## src/rtl/scratchpad_arbiter.sv

```systemverilog
// scratchpad_arbiter: two-port fixed-priority arbiter with starvation relief and watchdog for one scratchpad port
module scratchpad_arbiter #(
    parameter int XLEN           = 32,
    parameter int STARVE_LIMIT   = 4,
    parameter int TIMEOUT_CYCLES = 64
) (
    input  logic              clk,
    input  logic              reset_n,
    input  logic [1:0]        rq_req,
    input  logic [1:0]        rq_we,
    input  logic [2*XLEN-1:0] rq_addr,
    input  logic [2*XLEN-1:0] rq_wdata,
    output logic [1:0]        rq_ready,
    output logic [XLEN-1:0]   rq_rdata,
    output logic              rq_error,
    output logic              sp_req,
    output logic              sp_we,
    output logic [XLEN-1:0]   sp_addr,
    output logic [XLEN-1:0]   sp_wdata,
    input  logic              sp_ready,
    input  logic [XLEN-1:0]   sp_rdata,
    input  logic              sp_error,
    output logic              grant_id,
    output logic              arb_busy,
    output logic              arb_timeout
);
    localparam int SW = $clog2(STARVE_LIMIT + 1);
    localparam int WW = $clog2(TIMEOUT_CYCLES);

    typedef enum logic [1:0] {IDLE, BUSY, RESP} state_t;

    state_t            state, state_n;
    logic [SW-1:0]     starve_cnt, starve_n;
    logic [WW-1:0]     wd_cnt, wd_n;
    logic [1:0]        rq_ready_n;
    logic [XLEN-1:0]   rq_rdata_n, sp_addr_n, sp_wdata_n;
    logic              rq_error_n, sp_req_n, sp_we_n, grant_n, busy_n, timeout_n;
    logic              win1;

    assign win1 = rq_req[1] && (!rq_req[0] || starve_cnt == SW'(STARVE_LIMIT));

    // next-state and next-output computation; every output is then registered
    always_comb begin
        state_n    = state;
        starve_n   = starve_cnt;
        wd_n       = wd_cnt;
        rq_ready_n = '0;
        rq_rdata_n = rq_rdata;
        rq_error_n = rq_error;
        sp_req_n   = sp_req;
        sp_we_n    = sp_we;
        sp_addr_n  = sp_addr;
        sp_wdata_n = sp_wdata;
        grant_n    = grant_id;
        timeout_n  = 1'b0;
        case (state)
            IDLE: if (|rq_req) begin
                state_n    = BUSY;
                grant_n    = win1;
                sp_req_n   = 1'b1;
                sp_we_n    = rq_we[win1];
                sp_addr_n  = rq_addr[win1*XLEN +: XLEN];
                sp_wdata_n = rq_wdata[win1*XLEN +: XLEN];
                wd_n       = '0;
                starve_n   = (win1 || !rq_req[1]) ? '0 :
                             (starve_cnt == SW'(STARVE_LIMIT)) ? starve_cnt : starve_cnt + 1'b1;
            end
            BUSY: begin
                wd_n = wd_cnt + 1'b1;
                if (sp_ready || wd_cnt == WW'(TIMEOUT_CYCLES - 1)) begin
                    state_n              = RESP;
                    sp_req_n             = 1'b0;
                    wd_n                 = '0;
                    rq_ready_n[grant_id] = 1'b1;
                    rq_rdata_n           = sp_ready ? sp_rdata : '0;
                    rq_error_n           = sp_ready ? sp_error : 1'b1;
                    timeout_n            = !sp_ready;
                end
            end
            default: state_n = IDLE;
        endcase
        busy_n = state_n != IDLE;
    end

    // state and output registers, cleared asynchronously
    always_ff @(posedge clk or negedge reset_n) begin
        if (!reset_n) begin
            state       <= IDLE;
            starve_cnt  <= '0;
            wd_cnt      <= '0;
            rq_ready    <= '0;
            rq_rdata    <= '0;
            rq_error    <= 1'b0;
            sp_req      <= 1'b0;
            sp_we       <= 1'b0;
            sp_addr     <= '0;
            sp_wdata    <= '0;
            grant_id    <= 1'b0;
            arb_busy    <= 1'b0;
            arb_timeout <= 1'b0;
        end else begin
            state       <= state_n;
            starve_cnt  <= starve_n;
            wd_cnt      <= wd_n;
            rq_ready    <= rq_ready_n;
            rq_rdata    <= rq_rdata_n;
            rq_error    <= rq_error_n;
            sp_req      <= sp_req_n;
            sp_we       <= sp_we_n;
            sp_addr     <= sp_addr_n;
            sp_wdata    <= sp_wdata_n;
            grant_id    <= grant_n;
            arb_busy    <= busy_n;
            arb_timeout <= timeout_n;
        end
    end
endmodule

```

## config.mk

```make
export PLATFORM = ihp-sg13g2
export DESIGN_NAME = scratchpad_arbiter
export DESIGN_NICKNAME = d
export VERILOG_FILES = /design/src/rtl/scratchpad_arbiter.sv
export SDC_FILE = /design/constraint.sdc
export NUM_CORES = 1
export LEC_CHECK = 0
export BUFFER_PORTS_ARGS = -buffer_cell sg13g2_buf_4
export CORE_UTILIZATION = 35
export DETAILED_ROUTE_END_ITERATION = 16
export GPL_ROUTABILITY_DRIVEN = 0
export PLACE_DENSITY_LB_ADDON = 0.12
export REMOVE_ABC_BUFFERS = 1
export SLEW_MARGIN = 20
export SYNTH_ARGS = -nofsm -noshare
export SYNTH_HDL_FRONTEND = slang
export SYNTH_SLANG_ARGS = --single-unit
```

## constraint.sdc

```tcl
create_clock -name clk -period 0.98 [get_ports clk]
set_input_delay 0.196 -clock clk [delete_from_list [all_inputs] [get_ports clk]]
set_output_delay 0.196 -clock clk [all_outputs]
set_load 0.02 [all_outputs]
```

Yosys cells after proc, flatten, opt, wreduce, memory -nomap -nowiden
Cells that the tools add are included.

Bits in registers: 115. Bits of input ports: 168.

Eq/ne operators: 6. Multiplexer cells: 21. Add/subtract/negate cells: 2. Shifts and indexed selects: 2. Order comparisons: 3. Reductions and logical operators: 17.

Operators by type and width (number): 64-bit by 7-bit indexed part select with 32-bit output (2); 32-bit two-way mux (1); 6-bit two-way mux (2); 6-bit case mux with 2 select lines (1); 1-bit two-way mux (8); 2-bit two-way mux (4); 6-bit by 1-bit adder with 6-bit output (second input constant) (1); 6-bit equality test (second input constant) (1); 3-bit two-way mux (2); 2-bit != test (second input constant) (3); 2-bit AND reduction (3); 3-bit AND reduction (2); 1-bit by 2-bit < comparator with 1-bit output (second input constant) (2); 2-bit case mux with 2 select lines (1); 2-bit nonzero test (2); 3-bit by 1-bit adder with 3-bit output (second input constant) (1); 3-bit equality test (second input constant) (1); 1-bit zero test (3); 1-bit logical OR (3); 2-bit by 1-bit equality test with 1-bit output (second input constant) (1); 1-bit logical AND (2); 2-bit zero test (1); 1-bit case mux with 2 select lines (1); 2-bit OR reduction (1); 2 further kinds (2).

Longest topological paths before layout
Gate-level depths: netlist (run 1).

Depth in word-level cells: 6. Mapped depth: 8. Depth with buffers taken out: 5.

Worst setup path before layout (run 1)
OpenSTA, ideal clock, no wires.

Kind: register to register. Start point: register state[0]. End point: register rq_error. Stages on the path, launching flop included: 7. Setup time: 123 ps. Path slack: 61 ps. Path buffers: 1. Data arrival time: 796 ps. Required time: 857 ps. Cells stage by stage: dfrbpq_1 > nor2b_2 > and2_1 > buf_4 > a21oi_2 > inv_4 > mux2_2.

Cells in the longest elaborated chain, start to end: 2.

Ends and longest elaborated chain: start: declaration (RTL line 32) `state_t state, state_n;`; start signal: assignment (RTL line 102) `state <= state_n;`; 2-bit by 1-bit equality test with 1-bit output (RTL line 56) `case (state)`; 2-bit AND reduction (no line); end signal: assignment (RTL line 107) `rq_error <= rq_error_n;`; end: declaration (RTL line 15) `output logic rq_error,`.

Every way passes these cells. A chain may end at the register's enable or synchronous reset.

Worst setup path in the final report (run 1)
Start point: register starve_cnt[2]. End point: register sp_addr[23].

Cells in the longest elaborated chain, start to end: 4.

Ends and longest elaborated chain: start: declaration (RTL line 33) `logic [SW-1:0] starve_cnt, starve_n;`; start signal: assignment (RTL line 103) `starve_cnt <= starve_n;`; 3-bit equality test (RTL line 40) `assign win1 = rq_req[1] && (!rq_req[0] || starve_cnt == SW'(STARVE_LIMIT));`; 1-bit logical OR (RTL line 40); 1-bit logical AND (RTL line 40); 64-bit by 7-bit indexed part select with 32-bit output (RTL line 62) `sp_addr_n = rq_addr[win1*XLEN +: XLEN];`; end signal: assignment (RTL line 110) `sp_addr <= sp_addr_n;`; end: declaration (RTL line 18) `output logic [XLEN-1:0] sp_addr,`.

Every way passes these cells.

==> results of run 1 <==
[how the worst min path moves through the flow]
stage / from / to / slack, ps / cells past startpoint
floorplan: sp_ready / arb_timeout$_DFF_PN0_ / 250 / 1
global placement: sp_req$_DFFE_PN0P_ / sp_req$_DFFE_PN0P_ / 280 / 2
detailed placement: sp_addr[13]$_DFFE_PN0P_ / sp_addr[13]$_DFFE_PN0P_ / 290 / 2
CTS: rq_addr[10] / sp_addr[10]$_DFFE_PN0P_ / 0.08 / 3
global route: rq_addr[58] / sp_addr[26]$_DFFE_PN0P_ / 0.2 / 3
finish: sp_rdata[13] / rq_rdata[13]$_DFFE_PN0P_ / 20 / 3
[placed cells by master (no fill, tap or decap), drive strengths merged, types with 6 or more instances in the layout]
cell type / Yosys / routed
dfrbpq: 115 / 115
nor2b: 6 / 6
nor3: 9 / 9
a21oi: 72 / 72
inv: 101 / 114
nand2: 103 / 103
dlygate4sd3: 0 / 104
buf: 40 / 457
a22oi: 65 / 65
o21ai: 36 / 36
nor2: 6 / 6
[area by class of cell]
cell class | count | area (um^2)
clock buffers | 49 | 1500
clock inverters | 13 | 70.8
fillers | 1196 | 8730
inverters | 101 | 555
multi-input cells | 317 | 3280
flip-flops and latches | 115 | 5640
repair buffers | 512 | 8090
[flip-flops by register name, summed over array words and instances, names as in the netlist]
| name | flops |
|---|---|
| wd_cnt | 6 |
| rq_rdata | 32 |
| sp_addr | 32 |
| grant_id | 1 |
| sp_req | 1 |
| arb_timeout | 1 |
| sp_wdata | 32 |
| starve_cnt | 3 |
| arb_busy | 1 |
| sp_we | 1 |
| state | 2 |
| rq_ready | 2 |
| rq_error | 1 |
[layer usage]
metal / share of wire [%] / GRT usage (%) / vias to the layer above
Metal1: - / - / 3047
Metal2: 53 / 24.2 / 2686
Metal3: 45 / 15.9 / 92
Metal4: 2.3 / 0.0649 / 0
Metal5: 0 / 0 / -
[what timing repair did]
action                                 CTS  global route
hold buffers                            89            15
setup buffers                           13            13
endpoints found under the hold margin   87            15
pin swaps                               13            50
resized for setup                       51           101
setup endpoints to repair               78           101
[power breakdown]
part / switching [mW] / internal, mW / total, mW
clock network: 1.90 / 4.87 / 6.76
registers: 0.803 / 9.25 / 10.1
logic: 4.28 / 5.29 / 9.57
[stage by stage]
stage | TNS, ps | instances | cell area, um^2 | utilization [%] | power [mW]
after floorplan | -62490 | 533 | 9170 | - | 13.2
after global placement | -4320 | 917 | 14500 | 52.0 | 17.7
after detailed placement | -5350 | 918 | 14500 | 52.0 | 17.8
after CTS | -85.9 | 1081 | 18000 | 64.6 | 25.6
after global routing | -2890 | 1107 | 19100 | 68.7 | 27.5
final | -51.7 | 1107 | 19100 | 68.7 | 26.4
[cells by family after synthesis]
| kind of cell | after synthesis | share of synthesized area, % |
|---|---|---|
| AOI/OAI and AO/OA | 175 | 18.0 |
| xor gates and xnor gates | 4 | 0.587 |
| buffers and inverters | 141 | 12.9 |
| DFF | 115 | 57.0 |
| muxes | 2 | 0.385 |
| and+or+nand+nor | 136 | 11.2 |
[worst max-delay path, cell delays in order, from the launching register on]
cell and delay (ps):
dfrbpq_1 170, nor2b_2 90, buf_1 70, a21oi_2 140, buf_8 140, buf_8 80, nand2_1 70, a22oi_1 90
==> impl_metrics.json, run 1 <==
{
  "status": "complete, but fails checks",
  "violations": "max-fanout violations, negative setup slack",
  "grt_pass1_wl_mm": 45.5,
  "core_area_um2": 27900,
  "fin_ws_ps": -23.0,
  "drc_errors": 0,
  "final_net_count": 1264,
  "antenna_found_initial": 0,
  "rsz0062_at_grt": "yes",
  "die_h_um": 203,
  "dr.pass1.iters": 4,
  "htree_num_levels": 5,
  "wl_metal3_mm": 13.9,
  "grt_max_degree": 17,
  "synth_seq_cells": 115,
  "hp-class": "in2reg",
  "grt_pass1_vias": 6274,
  "worstSetupEndpoint": "sp_addr[23]$_DFFE_PN0P_",
  "drtAntennaViolNets": 0,
  "first_iter_violations": 212,
  "fin_skew_ps": 4.44,
  "cts_root_buf": "buf_8",
  "pre_cts_slack_ps": -174,
  "synth_top_area_share_pct": 57.0,
  "io_buffer_count": 271,
  "cts_tree": "built",
  "path_clk_slew_ps": 20,
  "ys.flop_type": "dfrbpq_1",
  "wl_metal2_mm": 16.3,
  "r2r_end": "sp_addr[23]$_DFFE_PN0P_",
  "taps": 0,
  "peakVddDrop_uv": 15800,
  "std_cell_rows": 44,
  "die-area_um2": 41200,
  "wl_metal4_um": 709,
  "crit_required_ps": 1210,
  "synthCells": 573,
  "whs_ps": 15.7,
  "globalRoute.totalOverflow": 0,
  "initial_core_util_pct": 35.5,
  "dpl.hpwl_mm": 22.7,
  "netlist_top_cells_area": "dfrbpq_1 (57%), nand2_1 (7.6%), a22oi_1 (7.1%)",
  "routed_wl_mm": 30.9,
  "num_vias": 5825,
  "r2r_start": "starve_cnt[2]$_DFFE_PN0P_",
  "wl_per_cell_um": 27.9,
  "critPathArrivalTime_ps": 1230,
  "drv_cap": 0,
  "rrSetupSlack_ps": -20,
  "synthesis.area_um2": 9890,
  "yosysTopAreaCell": "dfrbpq_1",
  "track_usage_pct": 9.81,
  "syn2layout_area_growth_pct": 93.5,
  "synth_most_common_cell": "dfrbpq_1",
  "cp_max_fo": 7,
  "max_freq_mhz": 997,
  "setup_violations": 4,
  "clockBufferDepth": 3,
  "cp-startpoint": "starve_cnt[2]$_DFFE_PN0P_",
  "drive_above_1_share_pct": 44.9,
  "drv_fanout": 1,
  "cts.sinks": 115,
  "relSlewSlack_pct": 90.7,
  "crit_path_end_kind": "flip-flop",
  "vias_per_cell": 5.26,
  "dieWidth_um": 203,
  "avgSynthCellArea_um2": 17.3,
  "ys_types": 30,
  "slew_violations": 0,
  "yosys-top-cells-count": "dfrbpq_1 (115), nand2_1 (103), inv_1 (100), a22oi_1 (65), a21oi_1 (60)",
  "insertion_delay_ps": 370,
  "cts_buffers": 49,
  "finalHoldViolations": 0,
  "p_per_area_nw_per_um2": 1380,
  "yosysWarnings": 1,
  "leakage_nw": 796,
  "finalCriticalPeriod_ps": 1000,
  "fin_crit_sh_pct": 102,
  "reg2regPathDepth": 7,
  "pin_count": 272,
  "n_antenna_cell": 0,
  "critical_path.startpoint_type": "flip-flop",
  "yosysSeqAreaShare_pct": 57.0,
  "critPathKind": "reg2reg",
  "worst_pin_slew_ps": 233
}
(Power assumes the default switching activity.)
==> run 2, diff against run 1 <==
--- a/config.mk
+++ b/config.mk
@@ -5,6 +5,7 @@
 export SDC_FILE = /design/constraint.sdc
 export NUM_CORES = 1
 export LEC_CHECK = 0
+export ABC_AREA = 1
 export BUFFER_PORTS_ARGS = -buffer_cell sg13g2_buf_4
 export CORE_UTILIZATION = 35
 export DETAILED_ROUTE_END_ITERATION = 16
==> run 2 against run 1 <==
  * The flow still finishes with violations (max-fanout violations, negative setup slack)
  * Combinational power shrank 9.2%
  * Via count up 3.0%
  * Routed wire length down 3.2%
  * Worst setup slack got worse by 23 ps
  * Highest routed layer unchanged
==> impl_metrics.json, run 2 <==
{
  "pre_cts_slack_ps": -115,
  "drc_errors": 0,
  "drive_above_1_share_pct": 42.0,
  "cp_max_fo": 7,
  "final_common_cell": "buf_4",
  "first_iter_violations": 230,
  "leakage_nw": 968,
  "synthesis.area_um2": 11100,
  "synth_top_area_share_pct": 50.6,
  "path_common_cell": "nand2_2",
  "fin_crit_sh_pct": 105,
  "track_usage_pct": 8.60,
  "fillCellCount": 1636,
  "syn2layout_area_growth_pct": 66.0,
  "dpl.hpwl_mm": 24.3,
  "grt_pass1_vias": 6650,
  "drtAntennaViolNets": 0,
  "crit_path_max_incr_delay_ps": 180,
  "die_h_um": 213,
  "n_antenna_cell": 0,
  "drv_fanout": 1,
  "antenna_found_initial": 0,
  "pin_count": 272,
  "insertion_delay_ps": 360,
  "htree_num_levels": 5,
  "taps": 0,
  "std_cell_rows": 46,
  "dr.pass1.iters": 4,
  "fin_area_um2": 18500,
  "peakVddDrop_uv": 26800,
  "clockBufferDepth": 3,
  "critPathArrivalTime_ps": 1270,
  "finalHoldViolations": 0,
  "place_area_um2": 15800,
  "final_cells": 1224,
  "dieWidth_um": 213,
  "final_core_util_pct": 59.8,
  "wl_per_cell_um": 24.5,
  "fin_skew_ps": 4.32,
  "slew_violations": 0,
  "critical_path.startpoint_type": "flip-flop",
  "io_buffer_count": 271,
  "cts_buffers": 49,
  "grt_max_degree": 17,
  "switchingPower_mw": 6.91,
  "core_area_um2": 31000,
  "yosysWarnings": 1,
  "ys_types": 23,
  "top_regs": "rq_rdata x32, sp_addr x32, sp_wdata x32",
  "netlist_top_cells_area": "dfrbpq_1 (51%), nand2_1 (15%), nand3_1 (13%)",
  "routed_wl_mm": 29.9,
  "avgSynthCellArea_um2": 14.2,
  "critPathKind": "reg2reg",
  "yosys-top-cells-count": "nand2_1 (226), nand3_1 (165), inv_1 (139), dfrbpq_1 (115), nand2_2 (58)",
  "internal_power_mw": 18.7,
  "hold_depth": 3,
  "rsz0062_at_grt": "yes",
  "status": "complete, but fails checks",
  "crit_required_ps": 1230,
  "yosysTopAreaCell": "dfrbpq_1",
  "synth_most_common_cell": "nand2_1",
  "ys.flop_type": "dfrbpq_1",
  "yosysSeqAreaShare_pct": 50.6,
  "clkPwrFrac_pct": 26.4,
  "finalCriticalPeriod_ps": 1030,
  "drv_cap": 0,
  "globalRoute.totalOverflow": 0,
  "grt_pass1_wl_mm": 44.4,
  "die-area_um2": 45600,
  "max_freq_mhz": 975,
  "layout_common_cells": "buf_4 (288), nand2_1 (193), nand3_1 (165)",
  "initial_core_util_pct": 36.0,
  "slowest_stage": "dfrbpq_2",
  "seqCellArea_um2": 5640,
  "fin_ws_ps": -45.8,
  "num_vias": 5998,
  "tns_ps": -117,
  "reg2regPathDepth": 10,
  "synth_seq_cells": 115,
  "cts_tree": "built",
  "path_clk_slew_ps": 20,
  "crit_path_end_kind": "flip-flop",
  "cts.sinks": 115,
  "p_per_area_nw_per_um2": 1390,
  "multi_input_area_um2": 4250,
  "final_net_count": 1381,
  "hp-class": "in2reg",
  "worst_pin_slew_ps": 199,
  "p_sw_share_pct": 26.9,
  "relSlewSlack_pct": 92.1,
  "power_frac_seq_pct": 39.7,
  "pwr-share-comb_pct": 33.9,
  "vias_per_cell": 4.90,
  "cts_root_buf": "buf_8",
  "path_cells": "nor2_2 -> nand2_2 -> nand2_2 -> nand2_2 -> buf_8 -> buf_1 -> buf_1 -> nand2_1 -> nand3_1 -> nand2_1",
  "setup_violations": 6,
  "violations": "max-fanout violations, negative setup slack",
  "placed_cells": 1132,
  "synthCells": 787
}
run 2: metrics by stage:
stage / hold WS [ps] / total power [mW]
5_1_grt: 0.200 / 26.9
2_1_floorplan: 250 / 13.4
4_1_cts: 0.00730 / 25.6
3_3_place_gp: 280 / 18.3
3_5_place_dp: 282 / 18.4
6_report: 24.6 / 25.6
run 2: final timing paths:
check	from	to	slack, ps
max	starve_cnt[0]$_DFFE_PN0P_	sp_wdata[19]$_DFFE_PN0P_	-50
min reg2reg	rq_rdata[7]$_DFFE_PN0P_	rq_rdata[7]$_DFFE_PN0P_	280
min in group asynchronous	reset_n	sp_addr[10]$_DFFE_PN0P_	160
min	sp_rdata[11]	rq_rdata[11]$_DFFE_PN0P_	20
max in group asynchronous	reset_n	rq_rdata[18]$_DFFE_PN0P_	580
max reg2reg	starve_cnt[0]$_DFFE_PN0P_	sp_wdata[19]$_DFFE_PN0P_	-50
run 2: area by class of cell:
class,count,share of cell area (%)
Timing Repair Buffer,424,33.7
Clock inverter,13,0.382
Clock buffer,49,8.13
Sequential cell,115,30.5
Inverter,141,4.32
Multi-Input combinational cell,482,22.9
run 2: timing repair:
item                       4_1_cts  5_1_grt
setup buffers                    5        6
hold endpoints to repair        16        4
setup endpoints to repair       97      111
hold buffers                    16        4
resized for setup               29       78
cloned                           0        0
pin swaps                        6       16
run 2: kinds of logic after synthesis:
kind of cell    Yosys count  synth area share (%)
buf+inv                 190                  12.7
xor+xnor                  4                 0.521
simple gates            472                  35.7
flops                   115                  50.6
compound gates            6                 0.489
run 2: metal layers:
layer   GRT usage, %  wire length [um]  vias up
Metal3          15.8             14900        7
Metal4             0                43        0
Metal2          18.8             15000     2630
Metal1             -                 -     3361
Metal5             0                 0        -
run 2: critical path: cells and delay by family, from the launching register on:
kind          cells  cell delay (ps)
flops             1              180
buf+inv           3              280
simple gates      7              450
run 2: power groups by stage:
stage                     registers, mW  logic (mW)  clock network (mW)
final                              10.2        8.69                6.78
after global routing               10.3        9.42                7.11
after CTS                          10.2        8.54                6.84
after detailed placement           10.2        8.18                   0
after global placement             10.2        8.16                   0
after floorplan                    11.2        2.29                   0
==> run 3, diff against run 2 <==
--- a/config.mk
+++ b/config.mk
@@ -6,7 +6,8 @@
 export NUM_CORES = 1
 export LEC_CHECK = 0
 export ABC_AREA = 1
-export BUFFER_PORTS_ARGS = -buffer_cell sg13g2_buf_4
+export BUFFER_PORTS_ARGS = -buffer_cell sg13g2_buf_1
+export CAP_MARGIN = 5
 export CORE_UTILIZATION = 35
 export DETAILED_ROUTE_END_ITERATION = 16
 export GPL_ROUTABILITY_DRIVEN = 0
==> run 3 against run 2 <==
  * The run still ends with max-fanout violations, negative setup slack unresolved
  * Clock-buffer cell count unchanged
  * Non-clock buffer count increased by 8
  * Worst setup slack improved by 22 ps
  * Via count increased by 1.8%
  * Combinational power decreased by 18%
  * Routed wire length decreased by 1.3%
  * Flip-flop and latch count unchanged
  * Worst hold slack improved by 2.9 ps
  * Global-route usage decreased by 0.066 points
  * Critical path depth unchanged
  * Die area unchanged
  * Final cell count increased by 0.65%
  * Critical endpoint is now sp_addr[9]$_DFFE_PN0P_
  * Largest power group unchanged
==> impl_metrics.json, run 3 (synthesis gave the netlist of run 2 again) <==
{
  "fin_area_um2": 16900,
  "pin_count": 272,
  "drive_above_1_share_pct": 20.9,
  "num_vias": 6103,
  "worst_pin_slew_ps": 239,
  "dieWidth_um": 213,
  "critPathKind": "reg2reg",
  "io_buffer_count": 271,
  "path_clk_slew_ps": 20,
  "violations": "max-fanout violations, negative setup slack",
  "p_sw_share_pct": 28.0,
  "clockBufferDepth": 3,
  "cts_tree": "built",
  "drtAntennaViolNets": 0,
  "cts_root_buf": "buf_8",
  "n_antenna_cell": 0,
  "vias_per_cell": 4.95,
  "internal_power_mw": 17.3,
  "drc_errors": 0,
  "drv_cap": 0,
  "critPathArrivalTime_ps": 1250,
  "seqCellArea_um2": 5640,
  "grt_max_degree": 17,
  "grt_pass1_wl_mm": 44.6,
  "power_frac_seq_pct": 42.1,
  "final_net_count": 1389,
  "status": "complete, but fails checks",
  "core_area_um2": 31000,
  "cp_max_fo": 8,
  "cts.sinks": 115,
  "peakVddDrop_uv": 20100,
  "whs_ps": 27.5,
  "hp-class": "in2reg",
  "die-area_um2": 45600,
  "final_core_util_pct": 54.6,
  "taps": 0,
  "routed_wl_mm": 29.6,
  "p_per_area_nw_per_um2": 1420,
  "initial_core_util_pct": 36.0,
  "relSlewSlack_pct": 90.5,
  "drv_fanout": 1,
  "fillCellCount": 1764,
  "multi_input_area_um2": 4290,
  "fin_ws_ps": -23.9,
  "crit_required_ps": 1230,
  "dpl.hpwl_mm": 23.4,
  "pwr-share-comb_pct": 29.7,
  "grt_pass1_vias": 6614,
  "track_usage_pct": 8.54,
  "setup_violations": 29,
  "critical_path.startpoint_type": "flip-flop",
  "max_freq_mhz": 996,
  "crit_path_end_kind": "flip-flop",
  "slew_violations": 0,
  "leakage_nw": 1010,
  "final_common_cell": "buf_1",
  "std_cell_rows": 46,
  "place_area_um2": 14100,
  "syn2layout_area_growth_pct": 51.8,
  "first_iter_violations": 205,
  "cts_buffers": 49,
  "finalHoldViolations": 0,
  "switchingPower_mw": 6.72,
  "htree_num_levels": 5,
  "fin_skew_ps": 5.20,
  "rsz0062_at_grt": "yes",
  "die_h_um": 213,
  "layout_common_cells": "buf_1 (314), nand2_1 (177), nand3_1 (165)",
  "globalRoute.totalOverflow": 0,
  "antenna_found_initial": 0,
  "fin_crit_sh_pct": 102,
  "top_regs": "rq_rdata x32, sp_addr x32, sp_wdata x32",
  "dr.pass1.iters": 4,
  "insertion_delay_ps": 370,
  "clkPwrFrac_pct": 28.2,
  "finalCriticalPeriod_ps": 1000,
  "wl_per_cell_um": 24.0
}
[run 3: cell count changes in the layout (fill, tap and decap cells not counted), moves of 2 or more]
cell,previous run,this run
nand2_1,193,177
buf_2,30,25
buf_8,61,73
dfrbpq_2,4,2
dfrbpq_1,111,113
nor2_1,5,7
nor2_2,6,4
buf_4,288,12
buf_16,26,28
dlygate4sd3_1,20,29
buf_1,48,314
nand2_2,91,107
[run 3: metrics by stage]
stage	instances	setup TNS (ps)	power, mW	setup slack, ps
floorplan	738	-123860	13.4	-1310
global placement	1131	-3050	17.0	-88.2
detailed placement	1134	-5050	17.0	-204
CTS	1233	-628	24.1	-48.9
global route	1232	-4240	25.2	-107
finish	1232	-271	24.0	-23.9
[run 3: final cells by class]
class | instances | share of cell area [%]
Sequential cell | 115 | 33.3
Timing Repair Buffer | 432 | 27.4
Multi-Input combinational cell | 482 | 25.3
Clock buffer | 49 | 8.89
Inverter | 141 | 4.59
Clock inverter | 13 | 0.418
[run 3: metal layers]
metal / wire, um / GRT usage [%] / vias up
Metal5: 0 / 0 / -
Metal4: 141 / 0 / 0
Metal3: 14600 / 15.5 / 38
Metal2: 14800 / 18.9 / 2685
Metal1: - / - / 3380
[run 3: worst max-delay path: stages, from the launching register on]
cell      delay, ps
dfrbpq_2        180
nor2_2           60
nand2_2          50
nand2_2          70
nand2_2          90
buf_8           110
buf_8            80
buf_16           80
nand2_2          30
nand3_1          80
nand2_1          40
[run 3: worst paths after layout]
kind / startpoint / to / slack (ps) / cells past startpoint
min in group asynchronous: reset_n / rq_rdata[19]$_DFFE_PN0P_ / 100 / 1
setup / recovery: starve_cnt[0]$_DFFE_PN0P_ / sp_addr[9]$_DFFE_PN0P_ / -20 / 10
setup reg to reg: starve_cnt[0]$_DFFE_PN0P_ / sp_addr[9]$_DFFE_PN0P_ / -20 / 10
hold / removal: sp_rdata[24] / rq_rdata[24]$_DFFE_PN0P_ / 30 / 3
hold reg to reg: rq_rdata[14]$_DFFE_PN0P_ / rq_rdata[14]$_DFFE_PN0P_ / 280 / 2
max in group asynchronous: reset_n / sp_wdata[3]$_DFFE_PN0P_ / 520 / 3
[run 3: power by group through the flow]
stage / registers, mW / logic, mW / clock network [mW]
floorplan: 11.2 / 2.29 / 0
global placement: 10.2 / 6.86 / 0
detailed placement: 10.2 / 6.89 / 0
CTS: 10.1 / 7.15 / 6.86
global route: 10.3 / 7.81 / 7.12
finish: 10.1 / 7.14 / 6.78
[run 3: what timing repair did]
item	CTS	global route
gates resized for setup	44	53
pin swaps	2	16
hold buffers	29	0
setup endpoints to repair	57	106
hold endpoints to repair	29	0
setup buffers	9	1
